## src/rtl/uart_tx_scheduler.sv

```systemverilog
// Round-robin scheduler that shares one UART transmitter between NREQ byte requesters,
// frames the winning byte as an 11-bit even-parity packet and guards the handshake with a watchdog.
module uart_tx_scheduler #(
  parameter int NREQ       = 4,
  parameter int GAP_CYCLES = 2,
  parameter int TIMEOUT    = 65535
) (
  input  logic              clk,
  input  logic              rst,
  input  logic [NREQ-1:0]   req,
  input  logic [8*NREQ-1:0] req_data,
  output logic [NREQ-1:0]   grant,
  output logic              startTransmit,
  output logic [10:0]       uart_packet,
  input  logic              transmitFinished,
  output logic              busy,
  output logic              timeout_err
);

  localparam int PW = (NREQ > 1) ? $clog2(NREQ) : 1;

  localparam logic [1:0] IDLE = 2'd0;
  localparam logic [1:0] LOAD = 2'd1;
  localparam logic [1:0] SEND = 2'd2;
  localparam logic [1:0] GAP  = 2'd3;

  localparam logic [15:0] TO_LAST  = 16'(TIMEOUT - 1);
  localparam logic [15:0] GAP_LAST = 16'((GAP_CYCLES > 0) ? GAP_CYCLES - 1 : 0);

  logic [1:0]    state;
  logic [PW-1:0] rrPtr;
  logic [PW-1:0] winner;
  logic [PW-1:0] pick;
  logic          reqHit;
  logic [7:0]    pickData;
  logic [15:0]   toCnt;
  logic [15:0]   gapCnt;
  logic          endFrame;
  int            scanIdx;

  // NOTE: every variable gets a default before the loop so no path leaves it unassigned (no latch).
  always_comb begin
    pick    = '0;
    reqHit  = 1'b0;
    scanIdx = 0;
    for (int k = 0; k < NREQ; k++) begin
      scanIdx = int'(rrPtr) + k;
      if (scanIdx >= NREQ) scanIdx = scanIdx - NREQ;
      if (!reqHit && req[scanIdx[PW-1:0]]) begin
        reqHit = 1'b1;
        pick   = scanIdx[PW-1:0];
      end
    end
  end

  assign pickData = req_data[{pick, 3'b000} +: 8];
  assign endFrame = (state == SEND) && (transmitFinished || (toCnt == TO_LAST));

  // NOTE: all state and outputs use non-blocking assignments so every register sees pre-edge values.
  always_ff @(posedge clk) begin
    if (rst) begin
      state         <= IDLE;
      rrPtr         <= '0;
      winner        <= '0;
      grant         <= '0;
      startTransmit <= 1'b0;
      uart_packet   <= 11'h7FF;
      busy          <= 1'b0;
      timeout_err   <= 1'b0;
      toCnt         <= '0;
      gapCnt        <= '0;
    end else begin
      grant       <= '0;
      timeout_err <= 1'b0;
      case (state)
        IDLE: begin
          if (reqHit) begin
            winner      <= pick;
            grant       <= {{(NREQ-1){1'b0}}, 1'b1} << pick;
            uart_packet <= {1'b1, ^pickData, pickData, 1'b0};
            busy        <= 1'b1;
            state       <= LOAD;
          end
        end
        LOAD: begin
          // Explicit wrap so non-power-of-two NREQ never lands on an unused index.
          rrPtr         <= (winner == PW'(NREQ - 1)) ? '0 : winner + 1'b1;
          toCnt         <= '0;
          startTransmit <= 1'b1;
          state         <= SEND;
        end
        SEND: begin
          toCnt <= toCnt + 16'd1;
          if (endFrame) begin
            startTransmit <= 1'b0;
            timeout_err   <= !transmitFinished;
            gapCnt        <= '0;
            state         <= (GAP_CYCLES == 0) ? IDLE : GAP;
            busy          <= (GAP_CYCLES != 0);
          end
        end
        default: begin
          gapCnt <= gapCnt + 16'd1;
          if (gapCnt == GAP_LAST) begin
            state <= IDLE;
            busy  <= 1'b0;
          end
        end
      endcase
    end
  end

endmodule
```

## config.mk

```make
export PLATFORM = asap7
export DESIGN_NAME = uart_tx_scheduler
export DESIGN_NICKNAME = d
export VERILOG_FILES = /design/src/rtl/uart_tx_scheduler.sv
export SDC_FILE = /design/constraint.sdc
export NUM_CORES = 1
export LEC_CHECK = 0
export ABC_CLOCK_PERIOD_IN_PS = 381
export BUFFER_PORTS_ARGS = -buffer_cell BUFx2_ASAP7_75t_R
export CAP_MARGIN = 20
export CORE_MARGIN = 1
export CORE_UTILIZATION = 40
export CORNER = BC
export CTS_CLUSTER_SIZE = 25
export DETAILED_ROUTE_END_ITERATION = 12
export SYNTH_ARGS = -nofsm -noshare
export SYNTH_HDL_FRONTEND = slang
export SYNTH_SLANG_ARGS = --single-unit
```

## constraint.sdc

```tcl
# times in ps, capacitances in fF
create_clock -name clk -period 381 [get_ports clk]
set_input_delay 0 -clock clk [delete_from_list [all_inputs] [get_ports clk]]
set_output_delay 0 -clock clk [all_outputs]
set_load 0.5 [all_outputs]
```

After elaboration in Yosys (flattened, before gate mapping)
Cells that the tools add are included.
Storage, ports and cells
  flip-flop bits (word level): 55
  output and inout bits: 18
  logic and storage cells: 99
  input port bits: 39
Cells by class
  mux-type cells: 34
  add/sub/neg operators: 10
  reductions and logical operators: 22
  equal/unequal tests: 7
  bitwise logic cells: 6
  magnitude comparators: 8
  shift operators: 2
Operator list (count)
  16-bit case mux with 2 select lines: 2
  16-bit by 1-bit adder with 16-bit output (second input constant): 2
  32-bit by 6-bit indexed part select with 8-bit output: 1
  2-bit two-way mux: 12
  16-bit by 1-bit == test with 1-bit output (second input constant): 1
  16-bit == test (second input constant): 1
  16-bit two-way mux: 1
  2-bit by 3-bit less-than comparator with 1-bit output (second input constant): 4
  1-bit two-way mux: 12
  3-bit greater-or-equal comparator (second input constant): 3
  1-bit binary-select mux with 2-bit select: 4
  8-bit XOR reduction: 1
  2-bit by 1-bit subtractor with 2-bit output (second input constant): 4
  2-bit by 2-bit adder with 3-bit output (second input constant): 2
  1-bit NOT: 6
  2-bit case mux with 3 select lines: 1
  2-bit AND reduction: 3
  3-bit OR reduction: 2
  2-bit == test (second input constant): 2
  1-bit logical AND: 4
  1-bit zero test: 4
  2-bit != test (second input constant): 2
  4-bit AND reduction: 1
  4-bit nonzero test: 1
  other kinds (13): 13

Depth between registers and ports, before layout
Gate-level depths: netlist of the first run.
  word-level depth: 16
  gate-level depth with buffers: 10

Worst setup path before layout of the first run
Ideal clock, no wire load.
  path kind: register -> register
  from: register gapCnt[1]
  to: register gapCnt[15]
  required time: 366.1 ps
  setup slack: 106.5 ps
  cell stages (with the launch flop): 9
  arrival time: 259.6 ps
  buffers on the path: 0
  library setup time: 14.9 ps
  cells stage by stage: DFFHQNx1 > OR3x2 > OR4x1 > OR4x1 > OR3x1 > OR2x2 > OR3x1 > XOR2x2 > AND2x4
Between the ends
  word-level cells in the longest chain between the ends: 2
Ends and longest elaborated chain
  from (decl): line 37  | logic [15:0] gapCnt;
  from (signal assigned): line 103  | gapCnt <= gapCnt + 16'd1;
  16-bit by 1-bit adder with 16-bit output: line 103
  16-bit case mux with 2 select lines: line 75  | case (state)
No other way between the ends.
A chain may end at the register's enable or synchronous reset.

Worst setup path after layout of the first run
  from: register rrPtr[0]
  to: register uart_packet[9]
Between the ends
  word-level cells in the longest chain between the ends: 16
  elaborated cells between the ends (all ways): 40
Ends and longest elaborated chain
  from (decl): line 31  | logic [PW-1:0] rrPtr;
  from (signal assigned): line 87  | rrPtr <= (winner == PW'(NREQ - 1)) ? '0 : winner + 1'b1;
  parallel branches: the longest is 16 deep, another holds 2-bit by 1-bit adder with 3-bit output
  to (signal assigned): line 80  | uart_packet <= {1'b1, ^pickData, pickData, 1'b0};
  to (decl): line 14  | output logic [10:0] uart_packet,
Several ways; the timed one is not identified. The select of a mux whose other input is x is not followed.

==> results of run 1 <==
## sequential cells by signal, indices dropped and copies added, names as in the netlist
register	cells
uart_packet	10
state	2
startTransmit	1
timeout_err	1
gapCnt	16
busy	1
toCnt	16
grant	4
winner	2
rrPtr	2
## area by class of cell
class / instances / area (sq um)
sequential: 55 / 16.0
multi-input combinational: 277 / 31.7
inverter: 51 / 2.23
fill: 666 / 68.0
tap: 82 / 2.39
timing repair buffer: 62 / 4.62
tie: 1 / 0.0437
clock buffer: 6 / 0.583
## stage by stage
stage / hold slack [ps] / instances / worst slack [ps]
2_1_floorplan: 3.66 / 407 / 106
6_report: 1.78 / 534 / 73.0
3_3_place_gp: 18.2 / 524 / 83.0
4_1_cts: 2.21 / 534 / 78.3
5_1_grt: 3.13 / 534 / 63.5
3_5_place_dp: 18.6 / 524 / 75.8
## power by group
group          switching [W]  internal (W)  leakage, nW  total, W
registers         0.00000850      0.000242         8.76  0.000250
logic               0.000118      0.000109         23.8  0.000226
clock network      0.0000658     0.0000353        0.424  0.000101
## Yosys cell counts
library cell,number
AND3x1,25
AOI221x1,1
NAND3x1,1
BUFx2,20
AND4x1,3
AOI211x1,15
AO22x1,1
AND2x4,1
NOR2x1,9
DFFHQNx1,55
OR3x2,1
AO211x2,20
AO21x1,19
AO221x1,3
INVx1,51
AND2x2,20
OA21x2,14
BUFx4f,1
OA211x2,35
XOR2x2,4
OR5x1,1
AOI21x1,15
OR3x1,35
TIEHIx1,1
BUFx3,2
OR2x2,7
NAND2x1,19
OA31x2,1
AO32x1,2
OR4x1,15
OAI21x1,8
AND5x1,2
## critical path, stage by stage (launching register included)
cell and delay (ps):
DFFHQNx1 51, AO21x1 23, NAND2x1 32, OAI21x1 43
BUFx6f 32, AOI211x1 20, OA211x2 30, OA211x2 22
OA211x2 21, OA31x2 19
## timing repair
item / CTS / global route
hold buffers: 4 / 0
setup endpoints to repair: 0 / 0
hold endpoints to repair: 16 / 0
## metal layers
layer / share of wire, % / wire length (um)
M6: 0 / 0
M3: 48 / 480
M2: 42 / 428
M7: 0 / 0
M5: 4.5 / 45
M4: 5.6 / 56
## logic make-up (layout without fill, tap and decap cells)
logic type	Yosys count	in the layout	synth area share [%]
simple gates	139	139	24.5
compound gates	134	134	35.5
buf+inv	74	119	7.69
flops	55	55	31.0
xor+xnor	4	4	1.24
other cells	1	1	0.0846
## path summary, 6_finish.rpt
path	end	slack [ps]	cells past startpoint	startpoint
setup / recovery	uart_packet[9]	73	9	rrPtr[0]
hold / removal	gapCnt[14]	2	3	rst
setup reg to reg	uart_packet[9]	73	9	rrPtr[0]
hold reg to reg	uart_packet[0]	46	2	uart_packet[0]
==> flow_metrics.py, run 1 <==
metrics = {
    "run_status": {
        "outcome": "completed",
    },
    "floorplanning": {
        "die_h_um": 13.4,
        "io_pins": 57,
        "start_util_pct": 41.2,
        "core_sq_um": 126,
        "die_w_um": 13.4,
        "dieArea_sq_um": 179,
        "placementRows": 41,
    },
    "sta": {
        "rsz0062_at_grt": "no",
        "final-max-slew-violation-count": 0,
        "fin_worst_skew_ps": 3.82,
        "worst_slew_pin_slew_ps": 157,
        "setup_tns_ps": 0,
        "finalSetupViolations": 0,
        "fin_crit_ps": 308,
        "final_hold_viol_count": 0,
        "fmax_mhz": 3250,
        "period_share_pct": 80.8,
        "slew_headroom_pct": 50.9,
    },
    "worst_setup_path": {
        "worstPathArrival_ps": 345,
        "start_kind": "flop",
        "crit_type": "reg2reg",
        "end_kind": "flop",
        "crit_required_ps": 418,
        "worst-path-max-fanout": 23,
    },
    "global_route": {
        "grt_pass1_wl_um": 1650,
        "grt.total_usage_pct": 6.98,
        "first_global_vias": 3714,
        "globalRoutem3Util_pct": 13.8,
        "grt_busiest_layer": "M2",
        "grt_max_degree": 27,
        "m4_usage_pct": 2.25,
        "overflow": 0,
        "grt_use_m2_pct": 15.9,
    },
    "placement": {
        "place_area_sq_um": 56.7,
        "place.port_buffers": 55,
        "dp_hpwl_um": 767,
        "gp_congestion": 0.532,
    },
    "cells_and_area": {
        "syn_to_final_growth_pct": 11.3,
        "fin_nets": 492,
        "antenna_cells": 0,
        "layout_common_cells": "BUFx2 (60), DFFHQNx1 (55), INVx1 (51)",
        "layout-drive-gt1-share_pct": 37.8,
        "final_common_cell": "BUFx2",
        "post-route-util_pct": 45.9,
        "finalInstanceArea_sq_um": 57.6,
    },
    "clocking": {
        "postCtsSetupBuffers": 0,
        "cts_tree": "built",
        "cts_made_buffers": 5,
        "clk_pin_slew_worst_paths_ps": 23,
        "clock-sinks": 55,
        "clockRootBuffer": "BUFx4",
        "cts.path.max_buffers": 2,
        "htree_num_levels": 2,
        "clk_latency_ps": 45,
        "cts.repair.resized": 0,
    },
    "synthesis": {
        "ys_seq_area_share_pct": 31.0,
        "synth_area_sq_um": 51.7,
        "syn_area_per_cell_sq_um": 0.127,
        "syn_nets": 446,
        "synth-seq-cells": 55,
        "ys_top_cells_by_area": "DFFHQNx1 (31%), AO211x2 (9.0%), OA211x2 (7.9%), OR3x1 (5.9%), AOI211x1 (5.1%)",
        "yosysUniqueCellTypes": 32,
        "yosys_warnings": 1,
        "postSynthCellCount": 407,
        "synth_top_area_share_pct": 31.0,
        "yosys.area.top_type": "DFFHQNx1",
    },
    "pwr": {
        "power.total_w": 0.000578,
        "p_per_area_nw_per_um2": 10000,
        "p_leak_nw": 33.0,
        "vdd_drop_max_mv": 2.31,
    },
    "worst_hold_path": {
        "hp-class": "in2reg",
    },
    "detailed_routing": {
        "ant_nets": 0,
        "drtIter0Drc": 80,
        "viasPerCell": 7.13,
        "firstDrtPassIters": 4,
        "vias": 3808,
        "drc": 0,
        "wl_per_cell_um": 1.89,
        "drt-total-wl_um": 1010,
    },
    "job": {
        "max_cap_violations": 0,
    },
}
Note: power is estimated with default switching activity, not from simulation.
==> run 2, diff against run 1 <==
--- a/config.mk
+++ b/config.mk
@@ -5,7 +5,7 @@
 export SDC_FILE = /design/constraint.sdc
 export NUM_CORES = 1
 export LEC_CHECK = 0
-export ABC_CLOCK_PERIOD_IN_PS = 381
+export ABC_CLOCK_PERIOD_IN_PS = 280
 export BUFFER_PORTS_ARGS = -buffer_cell BUFx2_ASAP7_75t_R
 export CAP_MARGIN = 20
 export CORE_MARGIN = 1
==> constraint.sdc (replaced) <==
# times in ps, capacitances in fF
create_clock -name clk -period 280 [get_ports clk]
set_input_delay 0 -clock clk [delete_from_list [all_inputs] [get_ports clk]]
set_output_delay 0 -clock clk [all_outputs]
set_load 0.5 [all_outputs]
==> run 2 against run 1 <==
  * Combinational power grew 39%
  * Worst hold slack lost 0.40 ps
  * Utilization grew 1.3 points
  * Sequential power grew 36%
  * Via count grew 1.7%
  * Design area grew 2.9%
  * Non-clock buffer count grew 15
  * Power grew 41%
  * Cell count grew 3.2%
  * Register-to-register slack lost 54 ps
  * Routed wire length grew 0.89%
  * Highest routed layer unchanged
==> flow_metrics.py, run 2 (same netlist as run 1, synthesis figures left out) <==
metrics = {
    "sta": {
        "setup_tns_ps": 0,
        "fin_ws_ps": 19.3,
        "finalSetupViolations": 0,
        "fin_worst_skew_ps": 3.75,
        "period_share_pct": 93.1,
        "final_hold_viol_count": 0,
        "fmax_mhz": 3840,
        "fin_crit_ps": 261,
        "slew_headroom_pct": 68.2,
        "worst_slew_pin_slew_ps": 102,
        "rsz0062_at_grt": "no",
        "final-max-slew-violation-count": 0,
    },
    "cells_and_area": {
        "reg.largest.list": "gapCnt: 16 flops, toCnt: 16 flops, uart_packet: 10 flops",
        "layout_common_cells": "BUFx2 (59), DFFHQNx1 (55), INVx1 (51)",
        "syn_to_final_growth_pct": 14.5,
        "layout-drive-gt1-share_pct": 40.1,
        "final-instance-count-excl-fill": 551,
        "final_common_cell": "BUFx2",
        "antenna_cells": 0,
        "fin_nets": 507,
    },
    "placement": {
        "gp_congestion": 0.516,
        "placed_cells": 539,
        "pre_cts_ws_ps": 15.7,
        "place.port_buffers": 55,
        "dp_hpwl_um": 754,
    },
    "worst_setup_path": {
        "worstPathArrival_ps": 300,
        "end_kind": "flop",
        "start_kind": "flop",
        "critPathSlowestCell": "DFFHQNx1",
        "cp_cell_sequence": "OR4x1, OR3x1, OR4x1, OA21x2, AO21x1, OR3x1, XOR2x2, AND2x2",
        "worst-path-max-fanout": 13,
        "crit_buf_inv": 0,
        "critPathMaxStageDelay_ps": 46,
        "crit_required_ps": 320,
        "crit_type": "reg2reg",
        "crit_family": "simple AND/OR/NAND/NOR gates",
    },
    "pwr": {
        "seq_power_share_pct": 41.8,
        "swShare_pct": 33.9,
        "p_switching_w": 0.000277,
        "power.total_w": 0.000816,
        "p_per_area_nw_per_um2": 13800,
        "pwr-share-clk_pct": 19.7,
        "p_comb_share_pct": 38.5,
        "p_leak_nw": 35.1,
        "vdd_drop_max_mv": 3.65,
        "p_int_w": 0.000539,
    },
    "floorplanning": {
        "start_util_pct": 41.2,
        "die_w_um": 13.4,
        "placementRows": 41,
        "core_sq_um": 126,
        "die_h_um": 13.4,
        "io_pins": 57,
        "dieArea_sq_um": 179,
    },
    "clocking": {
        "clockRootBuffer": "BUFx4",
        "clk_pin_slew_worst_paths_ps": 23,
        "cts_tree": "built",
        "postCtsSetupBuffers": 0,
        "cts.path.max_buffers": 2,
        "htree_num_levels": 2,
        "cts_made_buffers": 5,
        "clk_latency_ps": 46,
        "clock-sinks": 55,
    },
    "global_route": {
        "grt_pass1_wl_um": 1660,
        "overflow": 0,
        "grt.total_usage_pct": 6.99,
        "grt_max_degree": 32,
        "first_global_vias": 3713,
    },
    "detailed_routing": {
        "drc": 0,
        "firstDrtPassIters": 4,
        "vias": 3873,
        "wl_per_cell_um": 1.85,
        "ant_nets": 0,
        "drtIter0Drc": 60,
        "drt-total-wl_um": 1020,
        "viasPerCell": 7.03,
    },
    "worst_hold_path": {
        "hp-class": "in2reg",
    },
    "job": {
        "max_cap_violations": 0,
    },
    "run_status": {
        "outcome": "completed",
    },
}
run 2: final timing paths:
check / slack, ps / cells after the start / start / endpoint
max: 19 / 8 / toCnt[11] / gapCnt[6]
min reg2reg: 46 / 2 / uart_packet[0] / uart_packet[0]
min: 1 / 5 / req_data[13] / uart_packet[6]
max reg2reg: 19 / 8 / toCnt[11] / gapCnt[6]
run 2: worst reg2reg max path: stages (launching register included):
cell and delay (ps):
DFFHQNx1 46, OR4x1 32, OR3x1 24, OR4x1 27, OA21x2 19, AO21x1 35, OR3x1 33, XOR2x2 25
AND2x2 14
run 2: final cells by class:
type,count,area (sq um)
Multi-Input combinational cell,277,31.7
Fill cell,651,66.3
Inverter,51,2.23
Tie cell,1,0.0437
Tap cell,82,2.39
Timing Repair Buffer,77,6.05
Clock inverter,2,0.190
Clock buffer,6,0.627
Sequential cell,55,16.0
run 2: stage by stage:
| stage | cell area [sq um] | utilization (%) | hold slack, ps |
|---|---|---|---|
| after floorplan | 51.7 | - | 3.66 |
| after global placement | 58.1 | 46.3 | 20.4 |
| after detailed placement | 58.1 | 46.3 | 20.5 |
| after CTS | 59.2 | 47.2 | 0.134 |
| after global routing | 59.2 | 47.2 | 1.51 |
| final | 59.2 | 47.2 | 1.39 |
run 2: what timing repair did:
item / 4_1_cts / 5_1_grt
hold buffers: 4 / 0
gates resized for setup: 0 / 0
endpoints found under the hold margin: 16 / 0
setup endpoints to repair: 0 / 0
run 2: metal layers:
layer  vias to the layer above  global-route usage, %  part of all wire (%)  routed length [um]
M1                        1591                      -                     -                   -
M2                        2078                   16.2                    42                 432
M3                         158                   13.5                    46                 470
M4                          46                   2.05                   6.1                  62
M5                           0                   2.54                   5.1                  52
M6                           0                      0                     0                   0
M7                           -                      0                     0                   0
run 2: power groups by stage:
stage	logic [W]	clock network (W)	registers (W)
2_1_floorplan	0.000258	0	0.000353
3_3_place_gp	0.000312	0	0.000353
3_5_place_dp	0.000315	0	0.000353
4_1_cts	0.000316	0.000164	0.000341
5_1_grt	0.000332	0.000170	0.000342
6_report	0.000314	0.000161	0.000341
==> run 3, diff against run 2 <==
--- a/config.mk
+++ b/config.mk
@@ -6,7 +6,7 @@
 export NUM_CORES = 1
 export LEC_CHECK = 0
 export ABC_CLOCK_PERIOD_IN_PS = 280
-export BUFFER_PORTS_ARGS = -buffer_cell BUFx2_ASAP7_75t_R
+export BUFFER_PORTS_ARGS = -buffer_cell BUFx3_ASAP7_75t_R
 export CAP_MARGIN = 20
 export CORE_MARGIN = 1
 export CORE_UTILIZATION = 40
==> run 3 against run 2 <==
  * Maximum frequency about the same
  * Utilization increased by 1.3 points
  * First-iteration DRC count is 32% higher
  * Routed wire length fell by 0.39%
  * Critical path depth is the same
  * Worst hold slack worse by 0.96 ps
  * Global-route usage decreased by 0.058 points
  * Setup slack about the same
  * Critical endpoint unchanged
  * Cell count is 1.1% higher
  * Design area up 2.7%
  * Sequential power barely moved
==> flow_metrics.py, run 3 (same netlist as run 1, synthesis figures left out) <==
metrics = {
    "cells_and_area": {
        "syn_to_final_growth_pct": 17.6,
        "reg.largest.list": "gapCnt: 16 flops, toCnt: 16 flops, uart_packet: 10 flops",
        "antenna_cells": 0,
        "fin_nets": 513,
        "final_common_cell": "BUFx3",
        "finalInstanceArea_sq_um": 60.8,
        "layout-drive-gt1-share_pct": 40.8,
        "n_fill_cell": 639,
        "final-instance-count-excl-fill": 557,
        "layout_common_cells": "BUFx3 (73), DFFHQNx1 (55), INVx1 (51)",
    },
    "detailed_routing": {
        "vias": 3858,
        "drtIter0Drc": 79,
        "drc": 0,
        "ant_nets": 0,
        "viasPerCell": 6.93,
        "wl_per_cell_um": 1.82,
        "drt-total-wl_um": 1010,
        "firstDrtPassIters": 3,
    },
    "sta": {
        "period_share_pct": 93.1,
        "fin_crit_ps": 261,
        "final-max-slew-violation-count": 0,
        "worst_slew_pin_slew_ps": 97.6,
        "slew_headroom_pct": 69.5,
        "rsz0062_at_grt": "no",
        "fin_worst_skew_ps": 3.83,
        "finalSetupViolations": 0,
        "fmax_mhz": 3840,
        "setup_tns_ps": 0,
        "final_hold_viol_count": 0,
    },
    "floorplanning": {
        "io_pins": 57,
        "start_util_pct": 41.2,
        "die_h_um": 13.4,
        "die_w_um": 13.4,
        "core_sq_um": 126,
        "placementRows": 41,
        "dieArea_sq_um": 179,
    },
    "pwr": {
        "p_leak_nw": 37.4,
        "seq_power_share_pct": 39.1,
        "swShare_pct": 31.8,
        "p_comb_share_pct": 37.8,
        "p_int_w": 0.000594,
        "pwr-share-clk_pct": 23.1,
        "p_per_area_nw_per_um2": 14300,
        "power.total_w": 0.000871,
        "p_switching_w": 0.000277,
        "vdd_drop_max_mv": 3.98,
    },
    "global_route": {
        "first_global_vias": 3668,
        "grt_pass1_wl_um": 1630,
        "grt.total_usage_pct": 6.94,
        "overflow": 0,
        "grt_max_degree": 21,
    },
    "worst_setup_path": {
        "crit_buf_inv": 0,
        "critPathSlowestCell": "DFFHQNx1",
        "worstPathArrival_ps": 300,
        "crit_required_ps": 319,
        "start_kind": "flop",
        "critPathMaxStageDelay_ps": 40,
        "worst-path-max-fanout": 13,
        "cp_cell_sequence": "OR4x1, OR3x1, OR4x1, OA21x2, AO21x1, OR3x1, XOR2x2, AND2x2",
        "end_kind": "flop",
        "reg2reg_from": "toCnt[11]",
        "r2r_slack_ps": 19,
        "timing.rr.end": "gapCnt[6]",
        "crit_family": "simple AND/OR/NAND/NOR gates",
        "crit_type": "reg2reg",
        "rr_worst_depth": 8,
    },
    "worst_hold_path": {
        "min_to": "uart_packet[8]",
        "min-delay-start": "req_data[7]",
        "hp-class": "in2reg",
        "whs_path_depth": 4,
    },
    "clocking": {
        "cts.repair.resized": 0,
        "clk_pin_slew_worst_paths_ps": 23,
        "cts.path.max_buffers": 2,
        "cts_made_buffers": 5,
        "htree_num_levels": 2,
        "clockRootBuffer": "BUFx4",
        "clock-sinks": 55,
        "postCtsSetupBuffers": 0,
        "ctsHoldBuffers": 7,
        "clk_latency_ps": 46,
        "cts_tree": "built",
    },
    "placement": {
        "gp_congestion": 0.514,
        "place.port_buffers": 55,
        "place_area_sq_um": 59.2,
        "placed_cells": 542,
        "dp_hpwl_um": 770,
    },
    "job": {
        "max_cap_violations": 0,
    },
    "run_status": {
        "outcome": "completed",
    },
}
-- run 3: worst max-delay path by stage --
stage	from	end	cells past startpoint
6_report	toCnt[11]	gapCnt[6]	8
5_1_grt	toCnt[9]	gapCnt[6]	8
4_1_cts	toCnt[10]	gapCnt[6]	8
3_5_place_dp	toCnt[10]	gapCnt[6]	8
3_3_place_gp	toCnt[11]	gapCnt[6]	8
2_1_floorplan	gapCnt[1]	gapCnt[15]	8
-- run 3: metal layers --
layer	vias to the layer above	part of all wire [%]	routed length [um]	GRT usage (%)
M7	-	0	0	0
M4	43	6.0	61	1.85
M6	0	0	0	0
M5	0	4.4	45	2.17
M3	165	46	465	13.1
M1	1603	-	-	-
M2	2047	43	441	16.8
-- run 3: final cells by class --
class / count / area (sq um) / share of cell area, %
Sequential cell: 55 / 16.0 / 26.4
Inverter: 51 / 2.23 / 3.67
Clock inverter: 1 / 0.117 / 0.192
Multi-Input combinational cell: 277 / 31.7 / 52.0
Timing Repair Buffer: 83 / 7.33 / 12.1
Tap cell: 82 / 2.39 / 3.93
Tie cell: 1 / 0.0437 / 0.0719
Clock buffer: 7 / 1.02 / 1.68
-- run 3: power by group through the flow --
| stage | Combinational [W] | Clock [W] | Sequential, W |
|---|---|---|---|
| after floorplan | 0.000258 | 0 | 0.000353 |
| after global placement | 0.000327 | 0 | 0.000353 |
| after detailed placement | 0.000329 | 0 | 0.000353 |
| after CTS | 0.000332 | 0.000205 | 0.000341 |
| after global routing | 0.000346 | 0.000213 | 0.000342 |
| final | 0.000329 | 0.000201 | 0.000341 |
-- run 3: per-stage QoR --
stage	hold WS (ps)	setup WS, ps	utilization [%]
after detailed placement	19.6	16.1	47.2
after global placement	19.5	18.8	47.2
final	0.425	19.3	48.5
after CTS	0.0850	19.7	48.5
after floorplan	3.66	5.47	-
after global routing	0.784	11.6	48.5
-- run 3: worst register-to-register path, stage delays in order (launching register included) --
cell and delay (ps):
DFFHQNx1 40, OR4x1 31, OR3x1 24, OR4x1 27
OA21x2 22, AO21x1 37, OR3x1 34, XOR2x2 25
AND2x2 14
